## config.mk

```make
export PLATFORM = asap7
export DESIGN_NAME = quad_enc_counter
export DESIGN_NICKNAME = d
export VERILOG_FILES = /design/src/rtl/quad_enc_counter_pkg.sv /design/src/rtl/quad_enc_counter_enc_filter.sv /design/src/rtl/quad_enc_counter.sv
export SDC_FILE = /design/constraint.sdc
export NUM_CORES = 1
export LEC_CHECK = 0
export ABC_AREA = 1
export ABC_CLOCK_PERIOD_IN_PS = 520
export BUFFER_PORTS_ARGS = -buffer_cell BUFx2_ASAP7_75t_R
export CAP_MARGIN = 20
export CORE_MARGIN = 1.2
export CORE_UTILIZATION = 23
export CORNER = BC
export CTS_CLUSTER_DIAMETER = 5
export DETAILED_ROUTE_END_ITERATION = 10
export GPL_ROUTABILITY_DRIVEN = 0
export HOLD_SLACK_MARGIN = 10.0
export PLACE_DENSITY = 0.42
export SYNTH_ARGS = -nofsm -noshare
export SYNTH_HDL_FRONTEND = slang
export SYNTH_SLANG_ARGS = --single-unit
```

## constraint.sdc

```tcl
# times in ps, capacitances in fF
create_clock -name clk -period 520 [get_ports clk]
set_input_delay 52 -clock clk [delete_from_list [all_inputs] [get_ports clk]]
set_output_delay 52 -clock clk [all_outputs]
set_load 3 [all_outputs]
```

## src/rtl/quad_enc_counter_pkg.sv

```systemverilog
// Shared definitions for the quadrature encoder counter.
//   - qenc_step_e : decoded step code for one clock of filtered A/B movement
//   - QENC_W_DEF / QENC_FILT_DEF : default count width and filter depth
//   - qenc_decode : Gray-code step decoder (previous {A,B} vs current {A,B})
package quad_enc_counter_pkg;

    localparam int QENC_W_DEF    = 16;
    localparam int QENC_FILT_DEF = 3;

    typedef enum logic [1:0] {
        QENC_HOLD = 2'b00,
        QENC_UP   = 2'b01,
        QENC_DN   = 2'b10,
        QENC_ERR  = 2'b11
    } qenc_step_e;

    // Forward sequence is 00 -> 01 -> 11 -> 10 -> 00 on {A,B}.
    function automatic logic [1:0] qenc_next_up(input logic [1:0] ab);
        logic [1:0] nxt;
        case (ab)
            2'b00:   nxt = 2'b01;
            2'b01:   nxt = 2'b11;
            2'b11:   nxt = 2'b10;
            2'b10:   nxt = 2'b00;
            default: nxt = 2'b00;
        endcase
        return nxt;
    endfunction

    // Both bits changing at once cannot be attributed to a direction.
    function automatic qenc_step_e qenc_decode(input logic [1:0] prev_ab,
                                               input logic [1:0] cur_ab);
        qenc_step_e step;
        if (prev_ab == cur_ab) begin
            step = QENC_HOLD;
        end else if ((prev_ab ^ cur_ab) == 2'b11) begin
            step = QENC_ERR;
        end else if (qenc_next_up(prev_ab) == cur_ab) begin
            step = QENC_UP;
        end else begin
            step = QENC_DN;
        end
        return step;
    endfunction

endpackage

```

## src/rtl/quad_enc_counter_enc_filter.sv

```systemverilog
// enc_filter: two-flop synchroniser followed by a strobe-driven glitch filter
// for one asynchronous encoder input.
//   clk         in  system clock
//   rst_n       in  asynchronous active-low reset (filtered level restarts at 0)
//   sample_en_i in  1-cycle sample strobe
//   raw_i       in  raw asynchronous input
//   filt_o      out filtered level; changes only on sample_en_i strobes
// The filtered level flips on the FILT-th consecutive strobe at which the
// synchronised level differs from it; any agreeing strobe restarts the run.
module enc_filter #(
    parameter int FILT = 3
) (
    input  logic clk,
    input  logic rst_n,
    input  logic sample_en_i,
    input  logic raw_i,
    output logic filt_o
);

    localparam int CW = (FILT > 1) ? $clog2(FILT) : 1;

    logic          sync1_q;
    logic          sync2_q;
    logic          filt_q;
    logic          filt_d;
    logic [CW-1:0] run_q;
    logic [CW-1:0] run_d;

    // Synchroniser chain for the asynchronous input.
    always_ff @(posedge clk or negedge rst_n) begin
        if (!rst_n) begin
            sync1_q <= 1'b0;
            sync2_q <= 1'b0;
        end else begin
            sync1_q <= raw_i;
            sync2_q <= sync1_q;
        end
    end

    // Run counter holds the number of earlier consecutive disagreeing strobes.
    always_comb begin
        filt_d = filt_q;
        run_d  = run_q;
        if (sample_en_i) begin
            if (sync2_q != filt_q) begin
                if (run_q == CW'(FILT - 1)) begin
                    filt_d = sync2_q;
                    run_d  = '0;
                end else begin
                    run_d  = run_q + CW'(1);
                end
            end else begin
                run_d = '0;
            end
        end else begin
            run_d = run_q;
        end
    end

    // Filter state registers.
    always_ff @(posedge clk or negedge rst_n) begin
        if (!rst_n) begin
            filt_q <= 1'b0;
            run_q  <= '0;
        end else begin
            filt_q <= filt_d;
            run_q  <= run_d;
        end
    end

    assign filt_o = filt_q;

endmodule

```

## src/rtl/quad_enc_counter.sv

```systemverilog
// quad_enc_counter: quadrature encoder front end. Filters A/B/Z, decodes 4x
// quadrature into a wrapping live count, latches the count at index (Z) rising
// edges and exposes a snapshot of the live count taken on SPI frame start.
//   clk, rst_n   clock, asynchronous active-low reset
//   sample_en    filter sample strobe
//   enc_a/b/z    raw asynchronous encoder inputs
//   snapshot     copy live count to count
//   clear        zero live count and index_seen
//   err_clr      clear sticky err
//   index_arm    arm index reset (only with QENC_INDEX_RESET_EN)
//   count        snapshot of live count
//   index_pos    live count at last filtered Z rising edge
//   index_seen   sticky Z-seen flag
//   err          sticky illegal-transition flag
// Build option: define QENC_INDEX_RESET_EN to let an armed index edge zero the
// live count once.
module quad_enc_counter
    import quad_enc_counter_pkg::*;
#(
    parameter int W    = QENC_W_DEF,
    parameter int FILT = QENC_FILT_DEF
) (
    input  logic         clk,
    input  logic         rst_n,
    input  logic         sample_en,
    input  logic         enc_a,
    input  logic         enc_b,
    input  logic         enc_z,
    input  logic         snapshot,
    input  logic         clear,
    input  logic         err_clr,
    input  logic         index_arm,
    output logic [W-1:0] count,
    output logic [W-1:0] index_pos,
    output logic         index_seen,
    output logic         err
);

    logic         a_filt_s;
    logic         b_filt_s;
    logic         z_filt_s;
    logic [1:0]   ab_s;
    qenc_step_e   step_s;
    logic         z_rise_s;

    logic [1:0]   prev_ab_q;
    logic         z_prev_q;
    logic [W-1:0] live_q;
    logic [W-1:0] live_d;
    logic [W-1:0] count_q;
    logic [W-1:0] count_d;
    logic [W-1:0] index_pos_q;
    logic [W-1:0] index_pos_d;
    logic         index_seen_q;
    logic         index_seen_d;
    logic         err_q;
    logic         err_d;

    enc_filter #(.FILT(FILT)) u_filt_a (
        .clk(clk), .rst_n(rst_n), .sample_en_i(sample_en), .raw_i(enc_a), .filt_o(a_filt_s)
    );
    enc_filter #(.FILT(FILT)) u_filt_b (
        .clk(clk), .rst_n(rst_n), .sample_en_i(sample_en), .raw_i(enc_b), .filt_o(b_filt_s)
    );
    enc_filter #(.FILT(FILT)) u_filt_z (
        .clk(clk), .rst_n(rst_n), .sample_en_i(sample_en), .raw_i(enc_z), .filt_o(z_filt_s)
    );

    assign ab_s     = {a_filt_s, b_filt_s};
    assign step_s   = qenc_decode(prev_ab_q, ab_s);
    assign z_rise_s = z_filt_s & ~z_prev_q;

`ifdef QENC_INDEX_RESET_EN
    logic armed_q;
    logic armed_d;
`else
    logic unused_index_arm_s;
    assign unused_index_arm_s = index_arm;
`endif

    // Next-state logic: step, index handling, snapshot and sticky flags.
    always_comb begin
        live_d       = live_q;
        count_d      = count_q;
        index_pos_d  = index_pos_q;
        index_seen_d = index_seen_q;
        err_d        = err_q;

        case (step_s)
            QENC_UP: live_d = live_q + W'(1);
            QENC_DN: live_d = live_q - W'(1);
            default: live_d = live_q;
        endcase

`ifdef QENC_INDEX_RESET_EN
        armed_d = armed_q;
        if (z_rise_s && armed_q) begin
            live_d  = '0;
            armed_d = 1'b0;
        end else if (index_arm) begin
            armed_d = 1'b1;
        end else begin
            armed_d = armed_q;
        end
`endif

        // index_pos takes the pre-step value of the live count.
        if (z_rise_s) begin
            index_pos_d  = live_q;
            index_seen_d = 1'b1;
        end else begin
            index_pos_d  = index_pos_q;
        end

        // clear has top priority over index reset and stepping.
        if (clear) begin
            live_d       = '0;
            index_seen_d = 1'b0;
        end else begin
            live_d       = live_d;
        end

        // A new illegal transition wins over err_clr.
        if (step_s == QENC_ERR) begin
            err_d = 1'b1;
        end else if (err_clr) begin
            err_d = 1'b0;
        end else begin
            err_d = err_q;
        end

        if (snapshot) begin
            count_d = live_q;
        end else begin
            count_d = count_q;
        end
    end

    // State registers.
    always_ff @(posedge clk or negedge rst_n) begin
        if (!rst_n) begin
            prev_ab_q    <= 2'b00;
            z_prev_q     <= 1'b0;
            live_q       <= '0;
            count_q      <= '0;
            index_pos_q  <= '0;
            index_seen_q <= 1'b0;
            err_q        <= 1'b0;
        end else begin
            prev_ab_q    <= ab_s;
            z_prev_q     <= z_filt_s;
            live_q       <= live_d;
            count_q      <= count_d;
            index_pos_q  <= index_pos_d;
            index_seen_q <= index_seen_d;
            err_q        <= err_d;
        end
    end

`ifdef QENC_INDEX_RESET_EN
    // Index-reset arming flag.
    always_ff @(posedge clk or negedge rst_n) begin
        if (!rst_n) begin
            armed_q <= 1'b0;
        end else begin
            armed_q <= armed_d;
        end
    end
`endif

    assign count      = count_q;
    assign index_pos  = index_pos_q;
    assign index_seen = index_seen_q;
    assign err        = err_q;

endmodule
```

==> impl_results.md, run 1 <==
- M4 usage: between 1 and 1.5%
- Clock Sinks: 68
- Cts bufs inserted: 9
- Post-synth top area cell: DFFASRHQNx1
- Number of diodes: 0
- Most frequent cells in the layout: INVx1 (82), DFFASRHQNx1 (68), TIEHIx1 (68), BUFx2 (48), AO21x1 (46)
- Num ports: 44
- CP startpoint: u_filt_b.filt_o
- CTS root buffer: BUFx4
- Total wire length: 1.118 mm
- Worst reg2reg path endpoint: live_q[9]
- Global route hottest layer: M2
- Tot GR Track Use: 4.339%
- TritonRoute pass-1 iters: 2
- Crit Reg-Reg Startpoint: u_filt_b.filt_o
- Mapped cell area: around 56 sq um
- CTS tree: done
- Fin Setup TNS: 0 ps
- Worst EP arrival: around 350 ps
- FP Rows: 57
- Max-slew headroom: between 60 and 70%
- Crit Path Category: register to register
- Worst-Margin Slew: about 120 ps
- Post-CTS resize count: 0
- Largest net degree at the start of global routing: 39
- Hold Crit Class: input port to register
- Yosys top cell area share: 45.80%
- DR iter-0 viols: 74
- Avg Synthesized Cell Area: 0.1397 sq um
- CP Data Required Time: between 500 and 600 ps
- CP endpoint kind: register
- Maximum vdd ir drop: between 4000 and 5000 uV
- Worst-Skew Late Latency: ~48 ps
- Crit-path max cell delay: between 50 and 60 ps
- Number of H-tree levels: 3
- Die W: around 18 um
- Clk buf depth: 2
- Slowest CP cell: DFFASRHQNx1
- Number of distinct library cells after synthesis: 27
- Final period util: about three fifths
- Startpoint types: register
- Final max-slew violation count: 0
- Synth-to-layout area growth: 18.42%
- Setup-failing EPs final: 0
- RSZ-0062 raised after global routing: false
- Core Util, Final: around 28%
- R2r setup slk: 201 ps
- Nets: between 500 and 600
- Critical-path cell list: XNOR2x1 -> NAND2x2 -> AND2x2 -> NOR2x1 -> INVx1 -> AO21x1 -> OAI22x1
- Mapped Cells: between 400 and 500
- Outcome: complete, no violations
- ANT nets after route: 0
- Starting Density: a little under a quarter
- Worst Skew: about 3.5 ps
- First-pass GRT wire length: approximately 1.8 mm
- Cell leakage power: between 0.03 and 0.04 uW
- Seq/Total Area, Yosys: between 40% and 50%
- Core Box Area: around 240 sq um
- DRC: 0
- Fmax achieved: about 3100 MHz
- Share of layout cells above drive strength 1: a little under a quarter
- Worst setup path endpoint: live_q[9]
- Vias in the first global route: between 3000 and 4000
- Remaining Overflow, GRT: 0
- Pwr dens: 19910 mW/mm^2
- Worst-path clk slew: roughly 18 ps
- Reg2Reg Depth: 7
- Max-cap violations: 0
- Vias per inst: approximately 5.7
- Post-layout min period: around 320 ps
- Die Area: roughly 330 sq um
- PortBufs: 42
- WL/cell: 1.758 um
- Yosys Warn Count: 1
- M2 Track Usage GR: about a tenth
- CP Max Fanout: 24
- M3 Use GR: 8.419%
- Synth top area cells: DFFASRHQNx1 (46%), AO21x1 (7.2%), INVx1 (6.4%)
- Placed wire-length estimate: roughly 840 um
- Commonest non-fill, non-tap cell in the layout: INVx1
- Ys async rst share: 100.0%
- Final Hold Fails: 0
- Die height: roughly 18 um
- Synth Flop Type: DFFASRHQNx1
- FF+latch count, synth: 68
- Vias post-DR: ~3700
[critical path: cells and delay by family (launching register included)]
| family | cells | cell delay, ps |
|---|---|---|
| AOI/OAI and AO/OA | 2 | 34 |
| xor gates and xnor gates | 1 | 34 |
| buffers and inverters | 1 | 38 |
| DFF | 1 | 60 |
| and+or+nand+nor | 3 | 126 |
[worst min path at each step]
stage,startpoint,endpoint,slack [ps],depth (start not counted)
finish,enc_z,u_filt_z.sync1_q,13,2
global placement,u_filt_z.sync1_q,u_filt_z.sync2_q,31,1
CTS,enc_a,u_filt_a.sync1_q,10,2
global route,enc_z,u_filt_z.sync1_q,10,2
detailed placement,u_filt_b.sync1_q,u_filt_b.sync2_q,31,1
floorplan,u_filt_a.sync1_q,u_filt_a.sync2_q,31,1
[what timing repair did]
item                       CTS  global route
hold buffers                 4             2
setup endpoints to repair    0             0
setup buffers                0             0
hold endpoints to repair     4             2
[layout make-up]
class	count	area, sq um
Clock buffer	11	1.268
Fill cell	1171	172.7
Inverter	82	3.587
Sequential cell	68	25.78
Timing Repair Buffer	49	3.587
Tap cell	114	3.324
Multi-Input combinational cell	239	25.72
Tie cell	68	2.974
Clock inverter	5	0.4082
[synthesized netlist by cell type (2+ instances only)]
cell type,count
INVx1,82
DFFASRHQNx1,68
AO21x1,46
NOR2x1,31
NAND2x1,26
AND3x1,23
XOR2x2,22
OAI21x1,20
AOI21x1,15
OA21x2,13
BUFx2,11
AND2x2,10
AO22x1,4
AO32x1,4
NOR3x1,4
OAI22x1,4
XNOR2x2,4
NAND3x1,3
NOR2x2,3
NAND2x2,2
XNOR2x1,2
[cell families (layout without fill, tap and decap cells)]
kind of cell	count (synthesis)	in the layout	synth area share [%]
AOI/OAI and AO/OA	107	107	19.87
xor gates and xnor gates	28	28	8.031
and+or+nand+nor	103	103	17.44
buffers and inverters	95	147	8.420
other	1	68	0.07772
adders and majority gates	1	1	0.3627
DFF	68	68	45.80
[routing by layer]
layer  wire, um  up-vias
M7            0        -
M6            0        0
M5           27        0
M4           61       26
M3          516      118
M2          512     2086
M1            -     1426
[where the power goes]
part | total [uW] | leakage, uW | internal, uW | switching [uW]
Clock | 142 | 0.00128 | 64.1 | 77.9
Combinational | 860 | 0.0220 | 368 | 492
Sequential | 326 | 0.00746 | 269 | 56.1
[state kept, by name, indices dropped and copies added (netlist names)]
| signal | flops |
|---|---|
| u_filt_z.sync2_q | 1 |
| live_q | 16 |
| index_seen | 1 |
| u_filt_b.run_q | 2 |
| u_filt_a.filt_o | 1 |
| count | 16 |
| u_filt_b.sync1_q | 1 |
| u_filt_a.sync2_q | 1 |
| u_filt_b.sync2_q | 1 |
| u_filt_z.filt_o | 1 |
| index_pos | 16 |
| u_filt_a.run_q | 2 |
| prev_ab_q | 2 |
| err | 1 |
| u_filt_z.run_q | 2 |
| z_prev_q | 1 |
| u_filt_b.filt_o | 1 |
| u_filt_a.sync1_q | 1 |
| u_filt_z.sync1_q | 1 |
[per-stage QoR]
step | cell area, sq um | power, uW | setup slack [ps] | cells | hold slack [ps]
floorplan | 59.21 | 1102 | 258.4 | 470 | 30.83
global placement | 64.53 | 1192 | 206.0 | 614 | 31.05
detailed placement | 64.53 | 1196 | 204.1 | 614 | 31.22
CTS | 66.50 | 1341 | 201.5 | 634 | 10.14
global route | 66.65 | 1387 | 187.1 | 636 | 10.32
finish | 66.65 | 1327 | 200.9 | 636 | 13.30
No activity file was read; power rests on OpenSTA's default activity.
==> inputs of run 2 (changes only) <==
--- a/config.mk
+++ b/config.mk
@@ -6,7 +6,7 @@
 export NUM_CORES = 1
 export LEC_CHECK = 0
 export ABC_AREA = 1
-export ABC_CLOCK_PERIOD_IN_PS = 520
+export ABC_CLOCK_PERIOD_IN_PS = 310
 export BUFFER_PORTS_ARGS = -buffer_cell BUFx2_ASAP7_75t_R
 export CAP_MARGIN = 20
 export CORE_MARGIN = 1.2
==> constraint.sdc (replaced) <==
# times in ps, capacitances in fF
create_clock -name clk -period 310 [get_ports clk]
set_input_delay 31 -clock clk [delete_from_list [all_inputs] [get_ports clk]]
set_output_delay 31 -clock clk [all_outputs]
set_load 3 [all_outputs]
==> impl_results.md, run 2 (synthesized netlist as in run 1, its figures left out) <==
- Outcome: complete, no violations
- Post-CTS resize count: 0 (unchanged)
- Hold Crit Depth: 4 (+2)
- Worst-Skew Late Latency: 49 ps (+2 ps)
- DRC: 0 (unchanged)
- Hold Path End: u_filt_b.sync1_q
- Max-slew headroom: 64.55% (+2.5 points)
- Vias in the first global route: 3524 (-0.37%)
- Min-delay src: enc_b
- Hold Crit Class: input port to register
- First-pass GRT wire length: 1.803 mm (+0.50%)
- Maximum vdd ir drop: 6748 uV (+61%)
- Crit Path Category: register to register
- Placed wire-length estimate: 839.2 um (+0.12%)
- Commonest non-fill, non-tap cell in the layout: INVx1
- Setup bufs post-CTS: 0 (unchanged)
- Area post-placement: 65.09 sq um (+0.86%)
- CP Max Fanout: 5 (-79%)
- Clock Sinks: 68 (unchanged)
- Crit Reg-Reg Startpoint: u_filt_a.filt_o
- Slowest CP cell: DFFASRHQNx1
- Total wire length: 1.126 mm (+0.72%)
- R2r setup slk: 35 ps (-166 ps)
- Pwr dens: 33290 mW/mm^2 (+67%)
- Fin Setup TNS: 0 ps (unchanged)
- Die height: 18.04 um (unchanged)
- Largest net degree at the start of global routing: 42 (+7.7%)
- Cts bufs inserted: 9 (unchanged)
- Global route hottest layer: M2
- Setup WS pre-CTS: 39.59 ps (-164.5 ps)
- CP Data Required Time: 344 ps (-210 ps)
- Most frequent cells in the layout: INVx1 (82), DFFASRHQNx1 (68), TIEHIx1 (68), BUFx2 (60), AO21x1 (46)
- CTS root buffer: BUFx4
- Tot GR Track Use: 4.383% (+0.045 points)
- Most frequent cell on the critical path: XOR2x2
- Fmax achieved: 3637 MHz (+16%)
- Final period util: 88.70% (+27 points)
- Worst Skew: 3.635 ps (+0.1180 ps)
- M2 Track Usage GR: 10.61% (+0.55 points)
- CTS tree: done
- Cell leakage power: 0.03191 uW (+3.7%)
- Worst EP arrival: 309 ps (-44 ps)
- Remaining Overflow, GRT: 0 (unchanged)
- Vias post-DR: 3665 (+0.25%)
- Final max-slew violation count: 0 (unchanged)
- Starting Density: 23.51% (unchanged)
- Number of H-tree levels: 3 (unchanged)
- M4 usage: 1.405% (unchanged)
- Die W: 18.04 um (unchanged)
- ANT nets after route: 0 (unchanged)
- WL/cell: 1.724 um (-1.9%)
- TritonRoute pass-1 iters: 3 (+1)
- RSZ-0062 raised after global routing: false
- CP startpoint: u_filt_a.filt_o
- Worst setup margin: 35.03 ps (-165.9 ps)
- Crit-path max cell delay: 59 ps (about the same)
- Core Box Area: 239.3 sq um (unchanged)
- DR iter-0 viols: 44 (-41%)
- Synth-to-layout area growth: 21.37%
- FP Rows: 57 (unchanged)
- Setup-failing EPs final: 0 (unchanged)
- Startpoint types: register
- Reg2Reg Depth: 11 (+4)
- Worst-path clk slew: 19 ps (+2 ps)
- Number of diodes: 0 (unchanged)
- Clk buf depth: 2 (unchanged)
- Num ports: 44 (unchanged)
- Worst reg2reg path endpoint: live_q[15]
- CP endpoint kind: register
- Nets: 545 (+3.2%)
- M3 Use GR: 8.179% (-0.24 points)
- Worst-Margin Slew: 113.4 ps (-7.938 ps)
- Critical-path cell list: XOR2x2 -> NAND2x2 -> BUFx3 -> XOR2x2 -> NOR2x1 -> INVx1 -> NOR2x1 -> NAND2x1 -> OAI21x1 -> XOR2x2 -> OAI21x1
- Final Hold Fails: 0 (unchanged)
- PortBufs: 42 (unchanged)
- Vias per inst: 5.613 (-2.4%)
- Final Instance Area: 68.31 sq um (+2.5%)
- Post-layout min period: 275.0 ps (-44.12 ps)
- Share of layout cells above drive strength 1: 25.23% (+2.4 points)
- Die Area: 325.5 sq um (unchanged)
- Max-cap violations: 0 (unchanged)
run 2: worst max path at each step:
stage                 endpoint  cells past startpoint
global route        live_q[15]                     11
CTS                 live_q[15]                     11
floorplan           live_q[14]                     11
global placement    live_q[15]                     11
finish              live_q[15]                     11
detailed placement  live_q[15]                     11
run 2: worst max-delay path, delay by kind of cell, from the launching register on:
kind	cells	cell delay, ps
buf+inv	2	34
simple gates	4	56
compound gates	2	17
xor+xnor	3	90
flops	1	59
run 2: per-layer routing:
layer,vias up,share of wire (%),wire length (um)
M1,1459,-,-
M2,2072,46,521
M3,110,47,524
M4,24,4.7,53
M5,0,2.4,27
M6,0,0,0
M7,-,0,0
run 2: power breakdown:
group	total [uW]	internal, uW	switching [uW]
clock	246	105	142
sequential	544	451	92.7
combinational	1480	652	831
run 2: repair_timing:
item | 4_1_cts | 5_1_grt
setup endpoints to repair | 0 | 0
hold buffers | 18 | 0
endpoints found under the hold margin | 33 | 0
run 2: per-stage QoR:
stage	utilization [%]	instances	hold WS [ps]	power [uW]
finish	28.54	653	13.65	2274
global route	28.54	653	11.17	2381
CTS	28.54	653	12.05	2299
detailed placement	27.19	619	31.37	2039
global placement	27.19	619	31.03	2034
floorplan	-	470	14.10	1849
run 2: final cells by class:
| class | count | area [sq um] |
|---|---|---|
| clock inverter | 6 | 0.7582 |
| tap | 114 | 3.324 |
| tie | 68 | 2.974 |
| timing repair buffer | 66 | 5.016 |
| sequential | 68 | 25.78 |
| fill | 1156 | 171.0 |
| inverter | 82 | 3.587 |
| clock buffer | 10 | 1.152 |
| multi-input combinational | 239 | 25.72 |
==> inputs of run 3 (changes only) <==
--- a/config.mk
+++ b/config.mk
@@ -10,13 +10,13 @@
 export BUFFER_PORTS_ARGS = -buffer_cell BUFx2_ASAP7_75t_R
 export CAP_MARGIN = 20
 export CORE_MARGIN = 1.2
-export CORE_UTILIZATION = 23
+export CORE_UTILIZATION = 57
 export CORNER = BC
 export CTS_CLUSTER_DIAMETER = 5
 export DETAILED_ROUTE_END_ITERATION = 10
 export GPL_ROUTABILITY_DRIVEN = 0
 export HOLD_SLACK_MARGIN = 10.0
-export PLACE_DENSITY = 0.42
+export PLACE_DENSITY = 0.81
 export SYNTH_ARGS = -nofsm -noshare
 export SYNTH_HDL_FRONTEND = slang
 export SYNTH_SLANG_ARGS = --single-unit
==> impl_results.md, run 3 (synthesized netlist as in run 1, its figures left out) <==
- Outcome: complete, no violations
- FF+latch area: 25.78 sq um (unchanged)
- Clk buf depth: 2 (unchanged)
- Num ports: 44 (unchanged)
- Setup bufs post-CTS: 0 (unchanged)
- Vias in the first global route: 3555 (+0.88%)
- Vias post-DR: 3801 (+3.7%)
- Fmax achieved: 3461 MHz (-4.8%)
- Critical-path cell list: XNOR2x1 -> NAND2x2 -> XOR2x2 -> NOR2x1 -> INVx1 -> NOR2x1 -> NAND2x1 -> OAI21x1 -> XOR2x2 -> OAI21x1
- CTS root buffer: BUFx2
- Worst EP arrival: 321 ps (+12 ps)
- Fillers: 471 (-59%)
- Final Instance Area: 65.95 sq um (-3.5%)
- Share of layout cells above drive strength 1: 24.25% (-0.98 points)
- Commonest non-fill, non-tap cell in the layout: INVx1
- TritonRoute pass-1 iters: 4 (+1)
- CP Max Fanout: 19 (+14)
- PortBufs: 42 (unchanged)
- Core Box Area: 96.05 sq um (-60%)
- Core Util, Final: 68.66% (+40 points)
- DR iter-0 viols: 61 (+39%)
- Number of diodes: 0 (unchanged)
- First-pass GRT wire length: 1.622 mm (-10%)
- Placed wire-length estimate: 727 um (-13%)
- Die height: 12.34 um (-32%)
- CTS tree: done
- Hold Crit Class: input port to register
- Hold Slack: 12.66 ps (-0.9877 ps)
- CP Data Required Time: 342 ps (-2 ps)
- Crit Path Category: register to register
- Worst-Margin Slew: 250.3 ps (+136.9 ps)
- Worst Skew: 5.371 ps (+1.736 ps)
- Power, Total: 2215 uW (-2.6%)
- Multi-input logic area: 25.72 sq um (unchanged)
- Slowest CP cell: DFFASRHQNx1
- Final max-slew violation count: 0 (unchanged)
- Starting Density: 58.59% (+35 points)
- Number of H-tree levels: 3 (unchanged)
- WL/cell: 1.599 um (-7.2%)
- Worst-Skew Late Latency: 48 ps (about the same)
- Remaining Overflow, GRT: 0 (unchanged)
- Vias per inst: 6.293 (+12%)
- WL M2: 359 um (-31%)
- DRC: 0 (unchanged)
- Largest net degree at the start of global routing: 69 (+64%)
- Cts bufs inserted: 9 (unchanged)
- Wire length on M4: 103 um (+94%)
- Final period util: 93.22% (+4.5 points)
- Worst-path clk slew: 29 ps (+10 ps)
- Setup-failing EPs final: 0 (unchanged)
- Startpoint types: register
- Cell leakage power: 0.03103 uW (-2.8%)
- FP Rows: 36 (-37%)
- Synth-to-layout area growth: 17.18%
- Clock Sinks: 68 (unchanged)
- Nets: 538 (-1.3%)
- Post-CTS resize count: 0 (unchanged)
- Area post-placement: 63.48 sq um (-2.5%)
- ANT nets after route: 0 (unchanged)
- Max-slew headroom: 21.77% (-43 points)
- WL M3: 477 um (-9.0%)
- Tot GR Track Use: 8.157% (+3.8 points)
- Pwr dens: 33590 mW/mm^2 (+0.91%)
- Max-cap violations: 0 (unchanged)
- Die W: 12.34 um (-32%)
- Most frequent cells in the layout: INVx1 (82), DFFASRHQNx1 (68), TIEHIx1 (68), BUFx2 (65), AO21x1 (46)
- Post-layout min period: 289.0 ps (+13.99 ps)
- Crit-path max cell delay: 62 ps (+3 ps)
- RSZ-0062 raised after global routing: false
- Die Area: 152.2 sq um (-53%)
- Maximum vdd ir drop: 10160 uV (+51%)
- Total wire length: 966 um (-14%)
- Fin Setup TNS: 0 ps (unchanged)
- CP endpoint kind: register
- Final Hold Fails: 0 (unchanged)
-- run 3: cell count changes in the layout (fill, tap and decap cells not counted), sizes merged --
cell	change
BUF	-7
CKINVDC	-1
INV	+1
-- run 3: worst paths after layout --
kind | startpoint | end | slack [ps] | cells after the start
worst max register to register | u_filt_b.filt_o | live_q[15] | 21 | 10
worst max-delay path | u_filt_b.filt_o | live_q[15] | 21 | 10
min in group asynchronous | rst_n | index_pos[14] | 17 | 1
worst min register to register | u_filt_a.sync1_q | u_filt_a.sync2_q | 30 | 1
worst min-delay path | clear | index_seen | 13 | 4
max in group asynchronous | rst_n | live_q[11] | 231 | 1
-- run 3: where the power goes --
group	internal, uW	switching, uW	total (uW)
clock network	75.1	135	210
logic	635	826	1460
registers	451	93.5	545
total	1160	1050	2220
-- run 3: final cells by class --
class | instances | area share, %
Clock buffer | 10 | 1.349
Clock inverter | 6 | 0.8402
Inverter | 82 | 5.439
Multi-Input combinational cell | 239 | 39.00
Sequential cell | 68 | 39.09
Tap cell | 72 | 3.184
Tie cell | 68 | 4.510
Timing Repair Buffer | 59 | 6.589
-- run 3: what timing repair did --
item,CTS,global route
hold endpoints to repair,6,0
endpoints found under the setup margin,0,0
hold buffers,14,0
-- run 3: stage by stage --
step,worst slack (ps),cells
5_1_grt,14.02,604
4_1_cts,22.37,604
2_1_floorplan,48.39,470
3_5_place_dp,29.86,574
3_3_place_gp,32.66,574
6_report,21.03,604
-- run 3: worst max-delay path: cells and delay by family (launching register included) --
family,cells,cell delay [ps]
xor gates and xnor gates,3,95
and+or+nand+nor,4,80
buffers and inverters,1,12
DFF,1,62
AOI/OAI and AO/OA,2,17
-- run 3: routing by layer --
layer | track usage (%) | share of wire (%) | up-vias
M7 | 0 | 0 | -
M5 | 2.200 | 2.7 | 0
M4 | 2.213 | 11 | 29
M3 | 16.55 | 49 | 237
M2 | 18.97 | 37 | 2088
M6 | 0 | 0 | 0
M1 | - | - | 1447
